Note: the PDK is modified. The flow below ran on IHP SG13G2 with a modified .lib file, in which the cells' delays, pin capacitances and power were randomly rescaled. The results are therefore not those of the original IHP SG13G2. The other PDK files (.lef, .gds, wire RC) are unchanged.

$ cat src/rtl/ram_arbiter.sv
// ram_arbiter: shares a single-port result RAM between locked write-back bursts and single-word reads,
// alternating round-robin between complete transactions.
module ram_arbiter #(
  parameter int AW = 8,
  parameter int DW = 32,
  parameter int BURST = 4
) (
  input  logic                       clk,
  input  logic                       rst,
  input  logic                       wb_req,
  input  logic [AW-1:0]              wb_base,
  input  logic [DW-1:0]              wb_data,
  output logic                       wb_gnt,
  output logic [$clog2(BURST)-1:0]   wb_beat,
  output logic                       wb_done,
  input  logic                       rd_req,
  input  logic [AW-1:0]              rd_addr,
  output logic                       rd_gnt,
  output logic                       rd_valid,
  output logic [DW-1:0]              rd_data,
  output logic                       ram_csn,
  output logic                       ram_wen,
  output logic [AW-1:0]              ram_addr,
  output logic [DW-1:0]              ram_wdata,
  input  logic [DW-1:0]              ram_rdata
);
  localparam int BW = $clog2(BURST);
  localparam logic [BW-1:0] LAST = BW'(BURST - 1);
  typedef enum logic {IDLE, WB} state_t;
  state_t r_state, w_next;
  logic [BW-1:0] r_beat;
  logic [AW-1:0] r_base;
  logic r_last_wb, r_rd_valid, w_wb_win, w_rd_win, w_burst;
  // Grants are gated by rst so a request held through reset never reaches the RAM.
  always_comb begin
    w_burst = r_state == WB;
    w_wb_win = rst && !w_burst && wb_req && (!rd_req || !r_last_wb);
    w_rd_win = rst && !w_burst && rd_req && !w_wb_win;
    wb_done = w_burst && r_beat == LAST;
    wb_gnt = w_wb_win || w_burst;
    rd_gnt = w_rd_win;
    w_next = wb_done ? IDLE : w_wb_win ? WB : r_state;
    ram_csn = !(wb_gnt || rd_gnt);
    ram_wen = !wb_gnt;
    ram_addr = w_burst ? r_base + AW'(r_beat) : w_wb_win ? wb_base : w_rd_win ? rd_addr : '0;
    ram_wdata = wb_gnt ? wb_data : '0;
  end
  assign wb_beat = r_beat;
  assign rd_valid = r_rd_valid;
  assign rd_data = ram_rdata;
  always_ff @(posedge clk or negedge rst) begin
    if (!rst) begin
      r_state <= IDLE;
      r_beat <= '0;
      r_base <= '0;
      r_last_wb <= 1'b0;
      r_rd_valid <= 1'b0;
    end else begin
      r_state <= w_next;
      r_rd_valid <= w_rd_win;
      r_beat <= wb_done ? '0 : w_wb_win ? BW'(1) : w_burst ? r_beat + 1'b1 : r_beat;
      if (w_wb_win) r_base <= wb_base;
      r_last_wb <= wb_done ? 1'b1 : w_rd_win ? 1'b0 : r_last_wb;
    end
  end
endmodule

$ cat config.mk
export PLATFORM = ihp-sg13g2
export DESIGN_NAME = ram_arbiter
export DESIGN_NICKNAME = d
export VERILOG_FILES = /design/src/rtl/ram_arbiter.sv
export SDC_FILE = /design/constraint.sdc
export NUM_CORES = 1
export LEC_CHECK = 0
export BUFFER_PORTS_ARGS = -buffer_cell sg13g2_buf_2
export CAP_MARGIN = 10
export CORE_ASPECT_RATIO = 0.6
export CORE_MARGIN = 22
export CORE_UTILIZATION = 25
export DETAILED_ROUTE_END_ITERATION = 16
export LIB_FILES = /design/modified/sg13g2_stdcell_typ_1p20V_25C.lib
export PLACE_DENSITY_LB_ADDON = 0.08
export SETUP_SLACK_MARGIN = 0.15
export SYNTH_ARGS = -nofsm -noshare
export SYNTH_HDL_FRONTEND = slang
export SYNTH_SLANG_ARGS = --single-unit
export TNS_END_PERCENT = 100
$ cat constraint.sdc
create_clock -name clk -period 1.2 [get_ports clk]
set_clock_uncertainty 0.15 [all_clocks]
set_input_delay 0.36 -clock clk [delete_from_list [all_inputs] [get_ports clk]]
set_output_delay 0.36 -clock clk [all_outputs]
set_load 0.005 [all_outputs]
$ cat ihp-sg13g2_excerpts/config.mk
# From ihp-sg13g2/config.mk (excerpt)
# The design's config.mk overrides what is set with ?=.
export DONT_USE_CELLS += \
sg13g2_lgcp_1 \
sg13g2_sighold \
sg13g2_slgcp_1 \
sg13g2_dfrbp_2
export CORE_MARGIN ?= 17.5
export PLACE_DENSITY ?= 0.65
export MIN_ROUTING_LAYER    ?= Metal2
export MAX_ROUTING_LAYER    ?= Metal5
$ cat ihp-sg13g2_excerpts/tech.lef
# From ihp-sg13g2/lef/sg13g2_tech.lef (excerpt)
LAYER Metal2
  TYPE ROUTING ;
  DIRECTION VERTICAL ;
  PITCH 0.48 ;
  WIDTH 0.20 ;
END Metal2
LAYER Metal3
  TYPE ROUTING ;
  DIRECTION HORIZONTAL ;
  PITCH 0.42 ;
  WIDTH 0.20 ;
END Metal3
LAYER Metal4
  TYPE ROUTING ;
  DIRECTION VERTICAL ;
  PITCH 0.48 ;
  WIDTH 0.20 ;
END Metal4
LAYER Metal5
  TYPE ROUTING ;
  DIRECTION HORIZONTAL ;
  PITCH 0.42 ;
  WIDTH 0.20 ;
END Metal5
# From ihp-sg13g2/lef/sg13g2_stdcell.lef (excerpt)
SITE CoreSite
  CLASS CORE ;
  SIZE 0.48 BY 3.78 ;
END CoreSite
$ cat ihp-sg13g2_excerpts/setRC.tcl
# From ihp-sg13g2/setRC.tcl (excerpt)
# kohm/um and pF/um, for estimates until the routed wires are extracted.
set_layer_rc -layer Metal2 -resistance 2.53519E-03 -capacitance 1.69121E-04
set_layer_rc -layer Metal3 -resistance 1.54329E-03 -capacitance 1.82832E-04
set_layer_rc -layer Metal4 -resistance 6.31424E-04 -capacitance 1.66454E-04
set_layer_rc -layer Metal5 -resistance 6.84051E-04 -capacitance 8.57431E-05
set_wire_rc -signal -resistance 2.07259E-03 -capacitance 1.73072E-04
set_wire_rc -clock -resistance 2.48603E-03 -capacitance 1.44812E-04
$ cat ihp-sg13g2_excerpts/modified/cells.lib
/* modified .lib (not the original values) */
/* An excerpt, not the whole library; the values are the modified ones that the flow read. Cells:
   for some kinds of gate, the type with the most instances after synthesis of run 1. Some cells of
   the worst setup path after synthesis of run 1 are included. Some of that path's arcs have their
   delay table, with only the index points near the path's slews and loads. Where several tables fit
   an arc's edges, the slowest sets its delay; tables that set no delay on this path are left out.
   The other tables are samples, cut to their first index points. Other cells, attributes and tables
   are omitted. */
/* /design/modified/sg13g2_stdcell_typ_1p20V_25C.lib (modified) */
library (sg13g2_stdcell_typ_1p20V_25C) {
  delay_model : table_lookup;
  capacitive_load_unit (1,pf);
  leakage_power_unit : "1pW";
  time_unit : "1ns";
  voltage_unit : "1V";
  nom_voltage : 1.2;
  power_lut_template (POWER_7x7ds1) {
    variable_1 : input_transition_time;
    variable_2 : total_output_net_capacitance;
  }
  lu_table_template (TIMING_DELAY_7x7ds1) {
    variable_1 : input_net_transition;
    variable_2 : total_output_net_capacitance;
  }
  power_lut_template (passive_POWER_7x1ds1) {
    variable_1 : input_transition_time;
  }
  cell (sg13g2_a21oi_2) {
    area : 14.5152;
    pin (Y) {
      direction : "output";
      function : "!((A1*A2)+B1)";
      timing () {
        related_pin : "B1";
        timing_sense : negative_unate;
        timing_type : combinational;
        when : "(A1 * !A2)";
        cell_rise (TIMING_DELAY_7x7ds1) {
          index_1 ("0.0186, 0.0966");
          index_2 ("0.001, 0.0468");
          values ( \
            "0.0410032, 0.180742", \
            "0.0673754, 0.216683" \
          );
        }
      }
    }
    pin (A1) {
      direction : "input";
      capacitance : 0.00691752;
      rise_capacitance : 0.00685215;
      fall_capacitance : 0.00698287;
    }
    pin (A2) {
      direction : "input";
      capacitance : 0.00723553;
      rise_capacitance : 0.00734392;
      fall_capacitance : 0.00712715;
    }
    pin (B1) {
      direction : "input";
      capacitance : 0.00671173;
      rise_capacitance : 0.00688016;
      fall_capacitance : 0.00654329;
    }
  }
  cell (sg13g2_a22oi_1) {
    area : 10.8486;
    cell_leakage_power : 87.485;
    pin (Y) {
      direction : "output";
      function : "!((A1*A2)+(B1*B2))";
    }
    pin (A1) {
      direction : "input";
      capacitance : 0.0036933;
      rise_capacitance : 0.00366588;
      fall_capacitance : 0.00372071;
    }
    pin (A2) {
      direction : "input";
      capacitance : 0.00368387;
      rise_capacitance : 0.003745;
      fall_capacitance : 0.00362275;
    }
    pin (B1) {
      direction : "input";
      capacitance : 0.00361507;
      rise_capacitance : 0.00377831;
      fall_capacitance : 0.00345183;
    }
    pin (B2) {
      direction : "input";
      capacitance : 0.00358831;
      rise_capacitance : 0.00366376;
      fall_capacitance : 0.00351288;
    }
  }
  cell (sg13g2_and2_1) {
    area : 9.072;
    cell_leakage_power : 89.4465;
    pin (X) {
      direction : "output";
      function : "(A*B)";
      timing () {
        related_pin : "B";
        timing_sense : positive_unate;
        timing_type : combinational;
        cell_rise (TIMING_DELAY_7x7ds1) {
          index_1 ("0.0186, 0.0966");
          index_2 ("0.001, 0.0234, 0.039");
          values ( \
            "0.0595261, 0.117354, 0.153969", \
            "0.0854969, 0.143988, 0.18065" \
          );
        }
      }
      internal_power () {
        related_pin : "B";
        rise_power (POWER_7x7ds1) {
          index_1 ("0.0186, 0.0966");
          index_2 ("0.001, 0.0234");
          values ( \
            "0.0127935, 0.0134524", \
            "0.0123899, 0.0129797" \
          );
        }
      }
    }
    pin (A) {
      direction : "input";
      capacitance : 0.00315277;
      rise_capacitance : 0.00315502;
      fall_capacitance : 0.00315052;
    }
    pin (B) {
      direction : "input";
      capacitance : 0.00314479;
      rise_capacitance : 0.00321098;
      fall_capacitance : 0.0030786;
    }
  }
  cell (sg13g2_buf_1) {
    area : 7.2576;
    cell_leakage_power : 62.8807;
    pin (X) {
      direction : "output";
      function : "A";
      internal_power () {
        related_pin : "A";
        rise_power (POWER_7x7ds1) {
          index_1 ("0.0186, 0.0966, 0.174");
          index_2 ("0.001, 0.0234");
          values ( \
            "0.0101145, 0.0108402", \
            "0.0096342, 0.010229", \
            "0.00970144, 0.0101378" \
          );
        }
      }
    }
    pin (A) {
      direction : "input";
      capacitance : 0.00205968;
      rise_capacitance : 0.00208638;
      fall_capacitance : 0.00203299;
    }
  }
  cell (sg13g2_buf_8) {
    area : 23.5872;
    pin (X) {
      direction : "output";
      function : "A";
      timing () {
        related_pin : "A";
        timing_sense : positive_unate;
        timing_type : combinational;
        cell_rise (TIMING_DELAY_7x7ds1) {
          index_1 ("0.0186, 0.0966");
          index_2 ("0.001, 0.1872, 0.312");
          values ( \
            "0.0681619, 0.157027, 0.210545", \
            "0.114288, 0.204588, 0.257924" \
          );
        }
      }
    }
    pin (A) {
      direction : "input";
      capacitance : 0.00779486;
      rise_capacitance : 0.00792505;
      fall_capacitance : 0.00766468;
    }
  }
  cell (sg13g2_dfrbpq_1) {
    area : 48.9888;
    cell_leakage_power : 311.415;
    pin (Q) {
      direction : "output";
      function : "IQ";
      timing () {
        related_pin : "CLK";
        timing_sense : non_unate;
        timing_type : rising_edge;
        cell_rise (TIMING_DELAY_7x7ds1) {
          index_1 ("0.0186, 0.0966");
          index_2 ("0.001, 0.0234");
          values ( \
            "0.112545, 0.15952", \
            "0.139596, 0.186985" \
          );
        }
      }
    }
    pin (CLK) {
      direction : "input";
      capacitance : 0.00240962;
      rise_capacitance : 0.00258333;
      fall_capacitance : 0.00220696;
      internal_power () {
        rise_power (passive_POWER_7x1ds1) {
          index_1 ("0.0186, 0.0966");
          values ( \
            "0.0150236, 0.0144983" \
          );
        }
      }
    }
    pin (D) {
      direction : "input";
      capacitance : 0.00123507;
      rise_capacitance : 0.00122629;
      fall_capacitance : 0.00124386;
    }
    pin (RESET_B) {
      direction : "input";
      capacitance : 0.00442539;
      rise_capacitance : 0.00443403;
      fall_capacitance : 0.00441819;
    }
    ff (IQ,IQN) {
      clear : "RESET_B'";
      clocked_on : "CLK";
      next_state : "D";
    }
  }
  cell (sg13g2_inv_1) {
    area : 5.4432;
    cell_leakage_power : 46.6224;
    pin (Y) {
      direction : "output";
      function : "!(A)";
    }
    pin (A) {
      direction : "input";
      capacitance : 0.00240866;
      rise_capacitance : 0.00245213;
      fall_capacitance : 0.0023652;
    }
  }
  cell (sg13g2_inv_4) {
    area : 10.8864;
    pin (Y) {
      direction : "output";
      function : "!(A)";
      timing () {
        related_pin : "A";
        timing_sense : negative_unate;
        timing_type : combinational;
        cell_rise (TIMING_DELAY_7x7ds1) {
          index_1 ("0.0186, 0.0966");
          index_2 ("0.001, 0.0936, 0.156");
          values ( \
            "0.0212217, 0.1072, 0.162326", \
            "0.0394538, 0.161066, 0.218326" \
          );
        }
      }
    }
    pin (A) {
      direction : "input";
      capacitance : 0.00942572;
      rise_capacitance : 0.00959473;
      fall_capacitance : 0.00925663;
    }
  }
  cell (sg13g2_mux2_1) {
    area : 18.144;
    cell_leakage_power : 192.144;
    pin (X) {
      direction : "output";
      function : "(!S*A0)+(S*A1)";
      timing () {
        related_pin : "A0";
        timing_sense : positive_unate;
        timing_type : combinational;
        cell_rise (TIMING_DELAY_7x7ds1) {
          index_1 ("0.0186, 0.0966, 0.174");
          index_2 ("0.001, 0.0234, 0.039");
          values ( \
            "0.0575442, 0.108982, 0.141314", \
            "0.0834113, 0.135091, 0.167494", \
            "0.101014, 0.153344, 0.185851" \
          );
        }
      }
    }
    pin (A0) {
      direction : "input";
      capacitance : 0.00294738;
      rise_capacitance : 0.00299239;
      fall_capacitance : 0.00290236;
    }
    pin (A1) {
      direction : "input";
      capacitance : 0.00305769;
      rise_capacitance : 0.00310251;
      fall_capacitance : 0.00301286;
    }
    pin (S) {
      direction : "input";
      capacitance : 0.00535333;
      rise_capacitance : 0.00540239;
      fall_capacitance : 0.00530427;
    }
  }
  cell (sg13g2_nand2_1) {
    area : 7.2576;
    cell_leakage_power : 77.9958;
    pin (Y) {
      direction : "output";
      function : "!(A*B)";
    }
    pin (A) {
      direction : "input";
      capacitance : 0.00352083;
      rise_capacitance : 0.00357172;
      fall_capacitance : 0.00346995;
    }
    pin (B) {
      direction : "input";
      capacitance : 0.00363331;
      rise_capacitance : 0.00377716;
      fall_capacitance : 0.00348944;
    }
  }
  cell (sg13g2_nand3b_1) {
    area : 12.7008;
    pin (Y) {
      direction : "output";
      function : "!(!A_N*B*C)";
      timing () {
        related_pin : "C";
        timing_sense : negative_unate;
        timing_type : combinational;
        cell_fall (TIMING_DELAY_7x7ds1) {
          index_1 ("0.0186, 0.0966");
          index_2 ("0.001, 0.0234");
          values ( \
            "0.0457784, 0.149196", \
            "0.0647685, 0.172483" \
          );
        }
      }
    }
    pin (A_N) {
      direction : "input";
      capacitance : 0.00271152;
      rise_capacitance : 0.00274807;
      fall_capacitance : 0.00267496;
    }
    pin (B) {
      direction : "input";
      capacitance : 0.00362717;
      rise_capacitance : 0.00375612;
      fall_capacitance : 0.0034982;
    }
    pin (C) {
      direction : "input";
      capacitance : 0.0036476;
      rise_capacitance : 0.0037956;
      fall_capacitance : 0.00349961;
    }
  }
  cell (sg13g2_nor2_1) {
    area : 7.2576;
    cell_leakage_power : 64.6803;
    pin (Y) {
      direction : "output";
      function : "!(A+B)";
    }
    pin (A) {
      direction : "input";
      capacitance : 0.00325353;
      rise_capacitance : 0.00322303;
      fall_capacitance : 0.00328402;
    }
    pin (B) {
      direction : "input";
      capacitance : 0.00312339;
      rise_capacitance : 0.00320226;
      fall_capacitance : 0.00304451;
    }
  }
  cell (sg13g2_nor2_2) {
    area : 10.8864;
    pin (Y) {
      direction : "output";
      function : "!(A+B)";
      timing () {
        related_pin : "B";
        timing_sense : negative_unate;
        timing_type : combinational;
        cell_fall (TIMING_DELAY_7x7ds1) {
          index_1 ("0.0186, 0.0966, 0.174");
          index_2 ("0.001, 0.0234");
          values ( \
            "0.0148178, 0.0357078", \
            "0.028975, 0.0652873", \
            "0.0364363, 0.084648" \
          );
        }
      }
    }
    pin (A) {
      direction : "input";
      capacitance : 0.00620955;
      rise_capacitance : 0.00616063;
      fall_capacitance : 0.00625847;
    }
    pin (B) {
      direction : "input";
      capacitance : 0.00599662;
      rise_capacitance : 0.0061537;
      fall_capacitance : 0.00583954;
    }
  }
  cell (sg13g2_o21ai_1) {
    area : 9.072;
    cell_leakage_power : 135.505;
    pin (Y) {
      direction : "output";
      function : "!((A1+A2)*B1)";
      timing () {
        related_pin : "A1";
        timing_sense : negative_unate;
        timing_type : combinational;
        cell_rise (TIMING_DELAY_7x7ds1) {
          index_1 ("0.0186, 0.0966");
          index_2 ("0.001, 0.0234, 0.039");
          values ( \
            "0.0862255, 0.288479, 0.426969", \
            "0.122999, 0.330281, 0.469137" \
          );
        }
      }
    }
    pin (A1) {
      direction : "input";
      capacitance : 0.00357384;
      rise_capacitance : 0.00367203;
      fall_capacitance : 0.00347566;
    }
    pin (A2) {
      direction : "input";
      capacitance : 0.00354104;
      rise_capacitance : 0.00373919;
      fall_capacitance : 0.00334288;
    }
    pin (B1) {
      direction : "input";
      capacitance : 0.00340221;
      rise_capacitance : 0.0034976;
      fall_capacitance : 0.00330682;
    }
  }
  cell (sg13g2_or4_1) {
    area : 14.5152;
    cell_leakage_power : 115.421;
    pin (X) {
      direction : "output";
      function : "(A+B+C+D)";
      timing () {
        related_pin : "A";
        timing_sense : positive_unate;
        timing_type : combinational;
        cell_rise (TIMING_DELAY_7x7ds1) {
          index_1 ("0.0186, 0.0966");
          index_2 ("0.001, 0.0234, 0.039");
          values ( \
            "0.052689, 0.107009, 0.141473", \
            "0.0862914, 0.140492, 0.174968" \
          );
        }
      }
    }
    pin (A) {
      direction : "input";
      capacitance : 0.00310542;
      rise_capacitance : 0.00312122;
      fall_capacitance : 0.00308962;
    }
    pin (B) {
      direction : "input";
      capacitance : 0.00299658;
      rise_capacitance : 0.0030387;
      fall_capacitance : 0.00295447;
    }
    pin (C) {
      direction : "input";
      capacitance : 0.00295727;
      rise_capacitance : 0.00301844;
      fall_capacitance : 0.0028961;
    }
    pin (D) {
      direction : "input";
      capacitance : 0.00285875;
      rise_capacitance : 0.00298388;
      fall_capacitance : 0.00273361;
    }
  }
  cell (sg13g2_xnor2_1) {
    area : 14.5152;
    cell_leakage_power : 109.07;
    pin (Y) {
      direction : "output";
      function : "!(A^B)";
      timing () {
        related_pin : "A";
        timing_sense : non_unate;
        timing_type : combinational;
        cell_rise (TIMING_DELAY_7x7ds1) {
          index_1 ("0.0186, 0.0966");
          index_2 ("0.001, 0.0234");
          values ( \
            "0.0397092, 0.136083", \
            "0.0598146, 0.159566" \
          );
        }
      }
    }
    pin (A) {
      direction : "input";
      capacitance : 0.0053407;
      rise_capacitance : 0.00537223;
      fall_capacitance : 0.00530917;
    }
    pin (B) {
      direction : "input";
      capacitance : 0.00483389;
      rise_capacitance : 0.00485413;
      fall_capacitance : 0.00481366;
    }
  }
}
(results with the modified .lib)
# Cells and area after synthesis of run 1, for the excerpt's cell types
[synth_cell_usage]
columns = ["cell", "n", "total_area_um2"]
rows = [
  ["and2_1", 35, 317.5],
  ["buf_1", 33, 239.5],
  ["dfrbpq_1", 13, 636.9],
  ["a22oi_1", 9, 97.6],
  ["mux2_1", 8, 145.2],
  ["buf_8", 6, 141.5],
  ["o21ai_1", 6, 54.4],
  ["nand2_1", 6, 43.5],
  ["xnor2_1", 4, 58.1],
  ["nand3b_1", 4, 50.8],
  ["a21oi_2", 3, 43.5],
  ["nor2_1", 3, 21.8],
  ["inv_1", 3, 16.3],
  ["or4_1", 2, 29.0],
  ["inv_4", 1, 10.9],
  ["nor2_2", 1, 10.9],
  ["other types (9)", 18, 206.8],
  ["total", 155, 2124.3],
]

# Worst setup path after synthesis of run 1, arc by arc
# Ideal clock, no wire load.
[synth_launch]
path_kind = "input to output"
input_arrival_ns = 0.3600
[synth_arcs]
columns = ["cell", "arc", "edge_in_out", "input_slew_ns", "load_pF", "arc_delay_ns"]
rows = [
  ["nand3b_1", "C -> Y", "rise -> fall", 0.0000, 0.0065, 0.0666],
  ["a21oi_2", "B1 -> Y", "fall -> rise", 0.0618, 0.0141, 0.0970],
  ["nor2_2", "B -> Y", "rise -> fall", 0.0911, 0.0173, 0.0536],
  ["inv_4", "A -> Y", "fall -> rise", 0.0360, 0.0366, 0.0614],
  ["buf_8", "A -> X", "rise -> rise", 0.0598, 0.0339, 0.1084],
  ["and2_1", "B -> X", "rise -> rise", 0.0391, 0.0050, 0.0767],
]
[synth_path_end]
arrival_time_ns = 0.8237
t_required_ns = 0.6900
setup_slack_ns = -0.1337

(results with the modified .lib)
==> results_dict.tcl, run 1 <==
set metrics [dict create \
    status "finished, violations left" \
    violations "setup timing" \
    cp_num_buf_inv 4 \
    syn_area_per_cell_sq_um 13.7 \
    drc 0 \
    post-route-cell-area_sq_um 3690 \
    p_leak_nw 218 \
    syn_inst 155 \
    fin_ws_ps -402 \
    crit_fanout 8 \
    rsz0062_at_grt "true" \
    layout.nets 354 \
    fmax_mhz 624 \
    tritoncts "built" \
    clk_latency_ps 220 \
    drt-total-wl_mm 7.73 \
    wl_per_cell_um 28.7 \
    ys_seq_elements 13 \
    route.layer.metal2.wl_mm 4.79 \
    synth.most_common_cell "and2_1" \
    nWellTaps 0 \
    num_rows 18 \
    clock-sinks 13 \
    total_power_w 0.00507 \
    area_growth_pct 73.5 \
    yosysSeqAreaShare_pct 30.0 \
    crit_start "wb_req" \
    drv_fanout 0 \
    dieArea_sq_um 18800 \
    end_kind "output pin" \
    reg2reg_to "r_base[3]" \
    reg2reg_from "r_state" \
    hpwl_mm 6.55 \
    wl_metal4_um 84 \
    reg2reg_setup_slack_ps -60 \
    relSlewSlack_pct 88.5 \
    crit_cells 8 \
    dp_slack_ps -447 \
    fin_tns_setup_ps -16950 \
    antenna_found_initial 0 \
    critPathRequiredTime_ps 690 \
    critPathCapture "ram_wdata[11]" \
    core_sq_um 8070 \
    grt_pass1_wl_mm 11.2 \
    ys_top_cells_by_area "dfrbpq_1 30%, and2_1 15%, buf_1 11%" \
    ys_warn_count 1 \
    drtAntennaViolNets 0 \
    whs_ps 112 \
    fin_crit_sh_pct 134 \
    ios 164 \
    diodes 0 \
    first_pass_iters 4 \
    drt_iter0_markers 56 \
    synth_common_cells "35 x and2_1, 33 x buf_1, 13 x dfrbpq_1" \
    drive_above_1_share_pct 53.2 \
    clk_path_buf_depth 2 \
    worst_slew_pin_slew_ps 287 \
    clkTransAtPathRegs_ps 60 \
    powerDensity_nw_per_um2 1380 \
    wl_metal3_mm 2.86 \
    viasPerCell 5.09 \
    hold_path_class "reg2reg" \
    crit_type "in2out" \
    crit_path_start_kind "input pin" \
    path_cells "buf_16 -> nand3b_1 -> a21oi_2 -> nor2_2 -> inv_8 -> buf_16 -> and2_1 -> buf_2" \
    cpMaxStageDelayCell "a21oi_2" \
    place_area_sq_um 3060 \
    cp.arrival_ps 1090 \
    crit_top_cell "buf_16" \
    ys.flop_type "dfrbpq_1" \
    routabilityCongestion 0.497 \
    yosys.area.top_type "dfrbpq_1" \
    clock-root-buffer "buf_4" \
    start_util_pct 26.3 \
    ff2ff_path_depth 8 \
    gr-total-overflow 0 \
    h-tree-depth 1 \
    critical_path.top_delay_family "buffers and inverters" \
    die_w_um 163 \
    die_h_um 115 \
    grt_max_degree 9 \
    port-buffer-count 99 \
    max_stage_delay_ps 160 \
    period_needed_ps 1600 \
    track_usage_pct 5.38 \
    cts_buffers 3 \
    ys_types 25 \
    drv_slew 0 \
    grt_pass1_vias 1481 \
    setup_viol 49 \
    cap_violations 0 \
    synthDominantCellAreaShare_pct 30.0 \
    synth_fp_nets 239 \
    synth_area_sq_um 2120 \
    hold_violations 0 \
    dr_total_vias 1370 \
    vdd_drop_max_mv 10.9 \
]
-- repair_timing --
item                                    in CTS  in global routing
gates resized for setup                     33                 22
setup buffers                                4                  4
pin swaps                                   29                 21
hold buffers                                 0                  0
endpoints found under the setup margin      52                 52
-- kinds of logic (layout without fill, tap and decap cells) --
logic type | Yosys count | count (layout) | share of synthesized area (%)
flip-flops | 13 | 13 | 30.0
AND/OR/NAND/NOR | 65 | 65 | 29.5
multiplexers | 8 | 8 | 6.83
AO/OA/AOI/OAI | 20 | 20 | 10.4
XOR/XNOR | 6 | 6 | 4.10
buffers and inverters | 43 | 157 | 19.2
-- final cells by class --
class	count	area, sq um
inverters	4	36.3
clock inverters	1	5.44
clock buffers	3	43.5
repair buffers	149	1860
multi-input cells	99	1090
flip-flops and latches	13	646
fillers	510	4380
-- state kept, by name, indices dropped and copies added (netlist names) --
name,count
r_state,1
r_base,8
r_last_wb,1
wb_beat,2
rd_valid,1
-- where the power goes --
| part | internal, W | switching, W |
|---|---|---|
| logic | 0.00256 | 0.000932 |
| registers | 0.00120 | 0.000112 |
| clock network | 0.000167 | 0.0000968 |
| total | 0.00393 | 0.00114 |
-- layer usage --
metal   track usage [%]  part of all wire [%]
Metal5                0                     0
Metal4            0.260                   1.1
Metal3             7.76                    37
Metal2             14.2                    62
-- cells in the final DEF (no fill, tap or decap) --
cell / n
buf_2: 94
and2_1: 35
buf_1: 25
buf_8: 23
a22oi_1: 9
mux2_1: 8
dfrbpq_1: 8
o21ai_1: 6
buf_16: 6
nand3_1: 5
nand2_1: 5
dfrbpq_2: 5
nand3b_1: 4
xnor2_1: 4
buf_4: 4
a21oi_2: 3
nor2_2: 3
inv_1: 3
nand4_1: 3
or3_1: 2
xor2_1: 2
or4_1: 2
inv_8: 1
and3_2: 1
and3_1: 1
and4_1: 1
a21o_2: 1
inv_2: 1
nand2b_1: 1
nor2_1: 1
nand2_2: 1
a21o_1: 1
-- through the flow --
stage,instances,util (%)
after floorplan,155,-
after global placement,257,37.9
after detailed placement,257,37.9
after CTS,265,42.7
after global routing,269,45.7
final,269,45.7
-- worst min-delay path by stage --
stage,to,from,depth (start not counted),slack [ps]
floorplan,r_base[1],r_base[1],1,80
global placement,r_base[6],r_base[6],1,100
detailed placement,r_base[6],r_base[6],1,100
CTS,r_base[6],r_base[6],1,110
global route,r_base[6],r_base[6],1,130
finish,r_base[6],r_base[6],1,110
Power figures use the tool's default switching activity.
==> run 2: changes to the inputs <==
--- a/config.mk
+++ b/config.mk
@@ -12,6 +12,7 @@
 export CORE_UTILIZATION = 25
 export DETAILED_ROUTE_END_ITERATION = 16
 export LIB_FILES = /design/modified/sg13g2_stdcell_typ_1p20V_25C.lib
+export MAX_ROUTING_LAYER = Metal4
 export PLACE_DENSITY_LB_ADDON = 0.08
 export SETUP_SLACK_MARGIN = 0.15
 export SYNTH_ARGS = -nofsm -noshare
(results with the modified .lib)
==> run 2 against run 1 <==
Critical endpoint unchanged. Sequential share of layout area fell by 0.052 points. Clock power barely moved. First-iteration DRC count fell by 18%. Via count rose by 2.2%. The run still ends with setup timing unresolved. Maximum frequency rose by 0.95%. Combinational power rose by 2%. Cell area rose by 0.30%. Worst hold slack improved by 4.3 ps. Global-route usage rose by 2.1 points. Die area did not move. Highest routed layer unchanged. Clock-buffer cell count did not move. Utilization rose by 0.14 points.
==> results_dict.tcl, run 2 (synthesis results as in run 1) <==
set metrics [dict create \
    p_leak_nw 217 \
    track_usage_pct 7.43 \
    largest_reg_flops 8 \
    clk_path_buf_depth 2 \
    cts_buffers 3 \
    first_pass_iters 4 \
    ff2ff_path_depth 8 \
    worst_slew_pin_slew_ps 285 \
    cp.arrival_ps 1080 \
    grt_pass1_vias 1500 \
    route.layer.metal2.wl_mm 4.82 \
    drv_fanout 0 \
    setup_viol 48 \
    wl_per_cell_um 29.0 \
    dieArea_sq_um 18800 \
    drt_iter0_markers 46 \
    grt_max_degree 9 \
    clkTransAtPathRegs_ps 60 \
    crit_start "wb_req" \
    port-buffer-count 99 \
    final_cell_mix "93 x buf_2, 35 x and2_1, 25 x buf_1" \
    drive_above_1_share_pct 52.8 \
    hpwl_mm 6.55 \
    total_power_w 0.00515 \
    layout.nets 354 \
    hold_violations 0 \
    fin_crit_sh_pct 132 \
    start_util_pct 26.3 \
    drt-total-wl_mm 7.80 \
    crit_fanout 8 \
    cap_violations 0 \
    routabilityCongestion 0.612 \
    dr_total_vias 1400 \
    antenna_found_initial 0 \
    mostFrequentLayoutCell "buf_2" \
    gr-total-overflow 0 \
    tritoncts "built" \
    min-delay-start "r_base[6]" \
    min_path_cells 1 \
    ctsHoldBuffers 0 \
    dp_slack_ps -447 \
    clk_latency_ps 220 \
    ios 164 \
    post-route-cell-area_sq_um 3700 \
    drv_slew 0 \
    area_growth_pct 74.0 \
    wl_metal3_mm 2.89 \
    fin_ws_ps -387 \
    core_sq_um 8070 \
    crit_path_start_kind "input pin" \
    rsz0062_at_grt "true" \
    critPathRequiredTime_ps 690 \
    grt_pass1_wl_mm 11.2 \
    viasPerCell 5.20 \
    diodes 0 \
    num_rows 18 \
    clock-root-buffer "buf_4" \
    hold_end "r_base[6]" \
    vdd_drop_max_mv 10.9 \
    reg2reg_from "r_state" \
    top_register "r_base" \
    crit_type "in2out" \
    drtAntennaViolNets 0 \
    end_kind "output pin" \
    place_area_sq_um 3060 \
    reg2reg_setup_slack_ps -20 \
    fmax_mhz 630 \
    die_h_um 115 \
    reg2reg_to "r_base[3]" \
    nWellTaps 0 \
    period_needed_ps 1590 \
    powerDensity_nw_per_um2 1390 \
    status "finished, violations left" \
    violations "setup timing" \
    wl_metal4_um 89 \
    hold_path_class "reg2reg" \
    clock-sinks 13 \
    drc 0 \
    die_w_um 163 \
    h-tree-depth 1 \
    relSlewSlack_pct 88.6 \
]
-- run 2: cell count changes in the layout (fill, tap and decap cells not counted) --
cell     change
buf_2        -1
buf_8        +1
nand2_1      +1
nand2_2      -1
-- run 2: layer usage --
metal | vias to the layer above | track usage, % | part of all wire, %
Metal2 | 644 | 14.2 | 62
Metal3 | 26 | 7.76 | 37
Metal1 | 730 | - | -
Metal5 | - | - | 0
Metal4 | 0 | 0.260 | 1.1
-- run 2: worst max-delay path, stage by stage --
cell      delay [ps]
buf_16            60
nand3b_1          80
a21oi_2          140
nor2_2            80
inv_8             80
buf_16           110
and2_1            60
buf_2            100
-- run 2: stage by stage --
stage | setup TNS (ps) | util, % | cells | hold slack (ps)
floorplan | -4770 | - | 155 | 82.6
global placement | -18010 | 37.9 | 257 | 105
detailed placement | -19150 | 37.9 | 257 | 102
CTS | -15790 | 42.7 | 265 | 114
global route | -19090 | 45.8 | 269 | 127
finish | -16200 | 45.8 | 269 | 116
-- run 2: power by group --
| group | internal [W] | switching [W] |
|---|---|---|
| registers | 0.00120 | 0.000115 |
| clock network | 0.000167 | 0.0000980 |
| logic | 0.00263 | 0.000936 |
| total | 0.00400 | 0.00115 |
-- run 2: area by class of cell --
class / count / area, sq um
fillers: 510 / 4370
repair buffers: 149 / 1880
inverters: 4 / 36.3
multi-input cells: 99 / 1090
flip-flops and latches: 13 / 646
clock buffers: 3 / 43.5
clock inverters: 1 / 5.44
-- run 2: worst max path at each step --
stage,end
finish,ram_wdata[11]
global route,ram_addr[5]
CTS,ram_wdata[3]
detailed placement,ram_wdata[13]
global placement,ram_wdata[18]
floorplan,ram_wdata[23]
-- run 2: what timing repair did --
action | 4_1_cts | 5_1_grt
gates resized for setup | 33 | 22
setup endpoints to repair | 52 | 52
setup buffers | 4 | 4
pin swaps | 29 | 19
endpoints found under the hold margin | 0 | 0
==> run 3: changes to the inputs <==
--- a/config.mk
+++ b/config.mk
@@ -13,7 +13,7 @@
 export DETAILED_ROUTE_END_ITERATION = 16
 export LIB_FILES = /design/modified/sg13g2_stdcell_typ_1p20V_25C.lib
 export MAX_ROUTING_LAYER = Metal4
-export PLACE_DENSITY_LB_ADDON = 0.08
+export PLACE_DENSITY_LB_ADDON = 0.05
 export SETUP_SLACK_MARGIN = 0.15
 export SYNTH_ARGS = -nofsm -noshare
 export SYNTH_HDL_FRONTEND = slang
==> constraint.sdc (replaced) <==
create_clock -name clk -period 1.65 [get_ports clk]
set_clock_uncertainty 0.15 [all_clocks]
set_input_delay 0.495 -clock clk [delete_from_list [all_inputs] [get_ports clk]]
set_output_delay 0.495 -clock clk [all_outputs]
set_load 0.005 [all_outputs]
(results with the modified .lib)
==> run 3 against run 2 <==
The flow still finishes with violations (setup timing). Cell area fell by 8.0%. Die area unchanged. Power is 37% lower.
==> results_dict.tcl, run 3 (synthesis results as in run 1) <==
set metrics [dict create \
    start_util_pct 26.3 \
    antenna_found_initial 0 \
    fin_tns_setup_ps -8750 \
    relSlewSlack_pct 89.0 \
    worst_slew_pin_slew_ps 277 \
    vdd_drop_max_mv 12.1 \
    first_pass_iters 4 \
    crit_fanout 3 \
    layout.nets 353 \
    drv_fanout 0 \
    final_cell_mix "101 x buf_2, 34 x and2_1, 31 x buf_1" \
    clock-root-buffer "buf_4" \
    h-tree-depth 1 \
    hold_path_class "reg2reg" \
    wl_per_cell_um 28.3 \
    path_cells "buf_16 -> buf_8 -> nand3b_1 -> buf_1 -> buf_1 -> buf_1 -> buf_1 -> buf_2 -> buf_2 -> buf_2 -> buf_1 -> buf_1 -> buf_1 -> buf_1 -> buf_1 -> buf_1 -> buf_1 -> a21o_1" \
    drc 0 \
    min-delay-start "r_base[1]" \
    num_rows 18 \
    largest_reg_flops 8 \
    tritoncts "built" \
    clkTransAtPathRegs_ps 60 \
    port-buffer-count 99 \
    period_needed_ps 1980 \
    dieArea_sq_um 18800 \
    gr-total-overflow 0 \
    dp_slack_ps -348 \
    fin_ws_ps -327 \
    clk_latency_ps 210 \
    drive_above_1_share_pct 47.8 \
    die_h_um 115 \
    crit_start "rst" \
    post-route-cell-area_sq_um 3400 \
    max_stage_delay_ps 100 \
    powerDensity_nw_per_um2 959 \
    cpMaxStageDelayCell "a21o_1" \
    grt_pass1_wl_mm 10.7 \
    drt_iter0_markers 65 \
    mostFrequentLayoutCell "buf_2" \
    p_clk_share_pct 5.8 \
    nWellTaps 0 \
    cp.arrival_ps 1970 \
    ctsHoldBuffers 0 \
    viasPerCell 5.22 \
    area_growth_pct 60.1 \
    rsz0062_at_grt "true" \
    intPower_w 0.00248 \
    grt_max_degree 9 \
    cap_violations 0 \
    top_register "r_base" \
    status "finished, violations left" \
    drt-total-wl_mm 7.58 \
    hold_violations 0 \
    place_area_sq_um 2920 \
    dr_total_vias 1400 \
    swShare_pct 24.1 \
    reg2reg_from "r_state" \
    p_leak_nw 225 \
    setup_viol 44 \
    die_w_um 163 \
    critPathRequiredTime_ps 1640 \
    cts_buffers 3 \
    routabilityCongestion 0.720 \
    fmax_mhz 506 \
    track_usage_pct 7.09 \
    core_sq_um 8070 \
    crit_type "in2reg" \
    seqPwrFrac_pct 29.4 \
    drtAntennaViolNets 0 \
    power_frac_comb_pct 64.8 \
    reg2reg_setup_slack_ps -90 \
    net-switching-power_w 0.000784 \
    fin_crit_sh_pct 120 \
    crit_top_cell "buf_1" \
    end_kind "flop" \
    clk_path_buf_depth 2 \
    crit_path_start_kind "input pin" \
    hpwl_mm 6.39 \
    violations "setup timing" \
    drv_slew 0 \
    grt_pass1_vias 1485 \
    clock-sinks 13 \
    ios 164 \
    diodes 0 \
]
[run 3: changes by cell type in the layout (fill, tap and decap cells not counted), sizes merged]
cell / delta
buf: -1
[run 3: final cells by class]
type / count / area (sq um)
clock inverters: 1 / 5.44
multi-input cells: 99 / 1090
inverters: 4 / 34.5
repair buffers: 148 / 1600
clock buffers: 3 / 43.5
fillers: 529 / 4660
flip-flops and latches: 13 / 637
[run 3: power groups by stage]
stage	logic, W	clock network (W)	registers (W)
3_3_place_gp	0.00180	0	0.000961
5_1_grt	0.00225	0.000207	0.000973
4_1_cts	0.00191	0.000193	0.000955
3_5_place_dp	0.00179	0	0.000966
2_1_floorplan	0.000997	0	0.000965
6_report	0.00211	0.000188	0.000958
[run 3: path summary, 6_finish.rpt]
path / end / depth (start not counted)
max: r_last_wb / 18
min: r_base[1] / 1
max reg2reg: r_last_wb / 16
min reg2reg: r_base[1] / 1
max in group asynchronous: rd_valid / 3
min in group asynchronous: r_last_wb / 3
[run 3: per-stage QoR]
stage               power [W]  utilization (%)  std cells  hold WS (ps)
floorplan             0.00196                -        155          82.6
global placement      0.00276             36.2        240          96.6
detailed placement    0.00275             36.2        240          94.5
CTS                   0.00306             40.5        267           107
global route          0.00343             42.2        268           119
finish                0.00326             42.2        268           106
[run 3: layer usage]
| layer | GRT usage [%] | up-vias | wire (um) |
|---|---|---|---|
| Metal1 | - | 725 | - |
| Metal5 | - | - | 0 |
| Metal4 | 0.189 | 0 | 117 |
| Metal2 | 12.5 | 646 | 4140 |
| Metal3 | 8.26 | 29 | 3320 |
[run 3: worst max-delay path, delay by kind of cell]
kind / cells / cell delay, ps
AOI/OAI and AO/OA: 1 / 100
buffers and inverters: 16 / 1300
and+or+nand+nor: 1 / 70
[run 3: repair_timing]
action,4_1_cts,5_1_grt
setup buffers,23,1
endpoints found under the setup margin,45,46
resized for setup,15,18
pin swaps,21,21
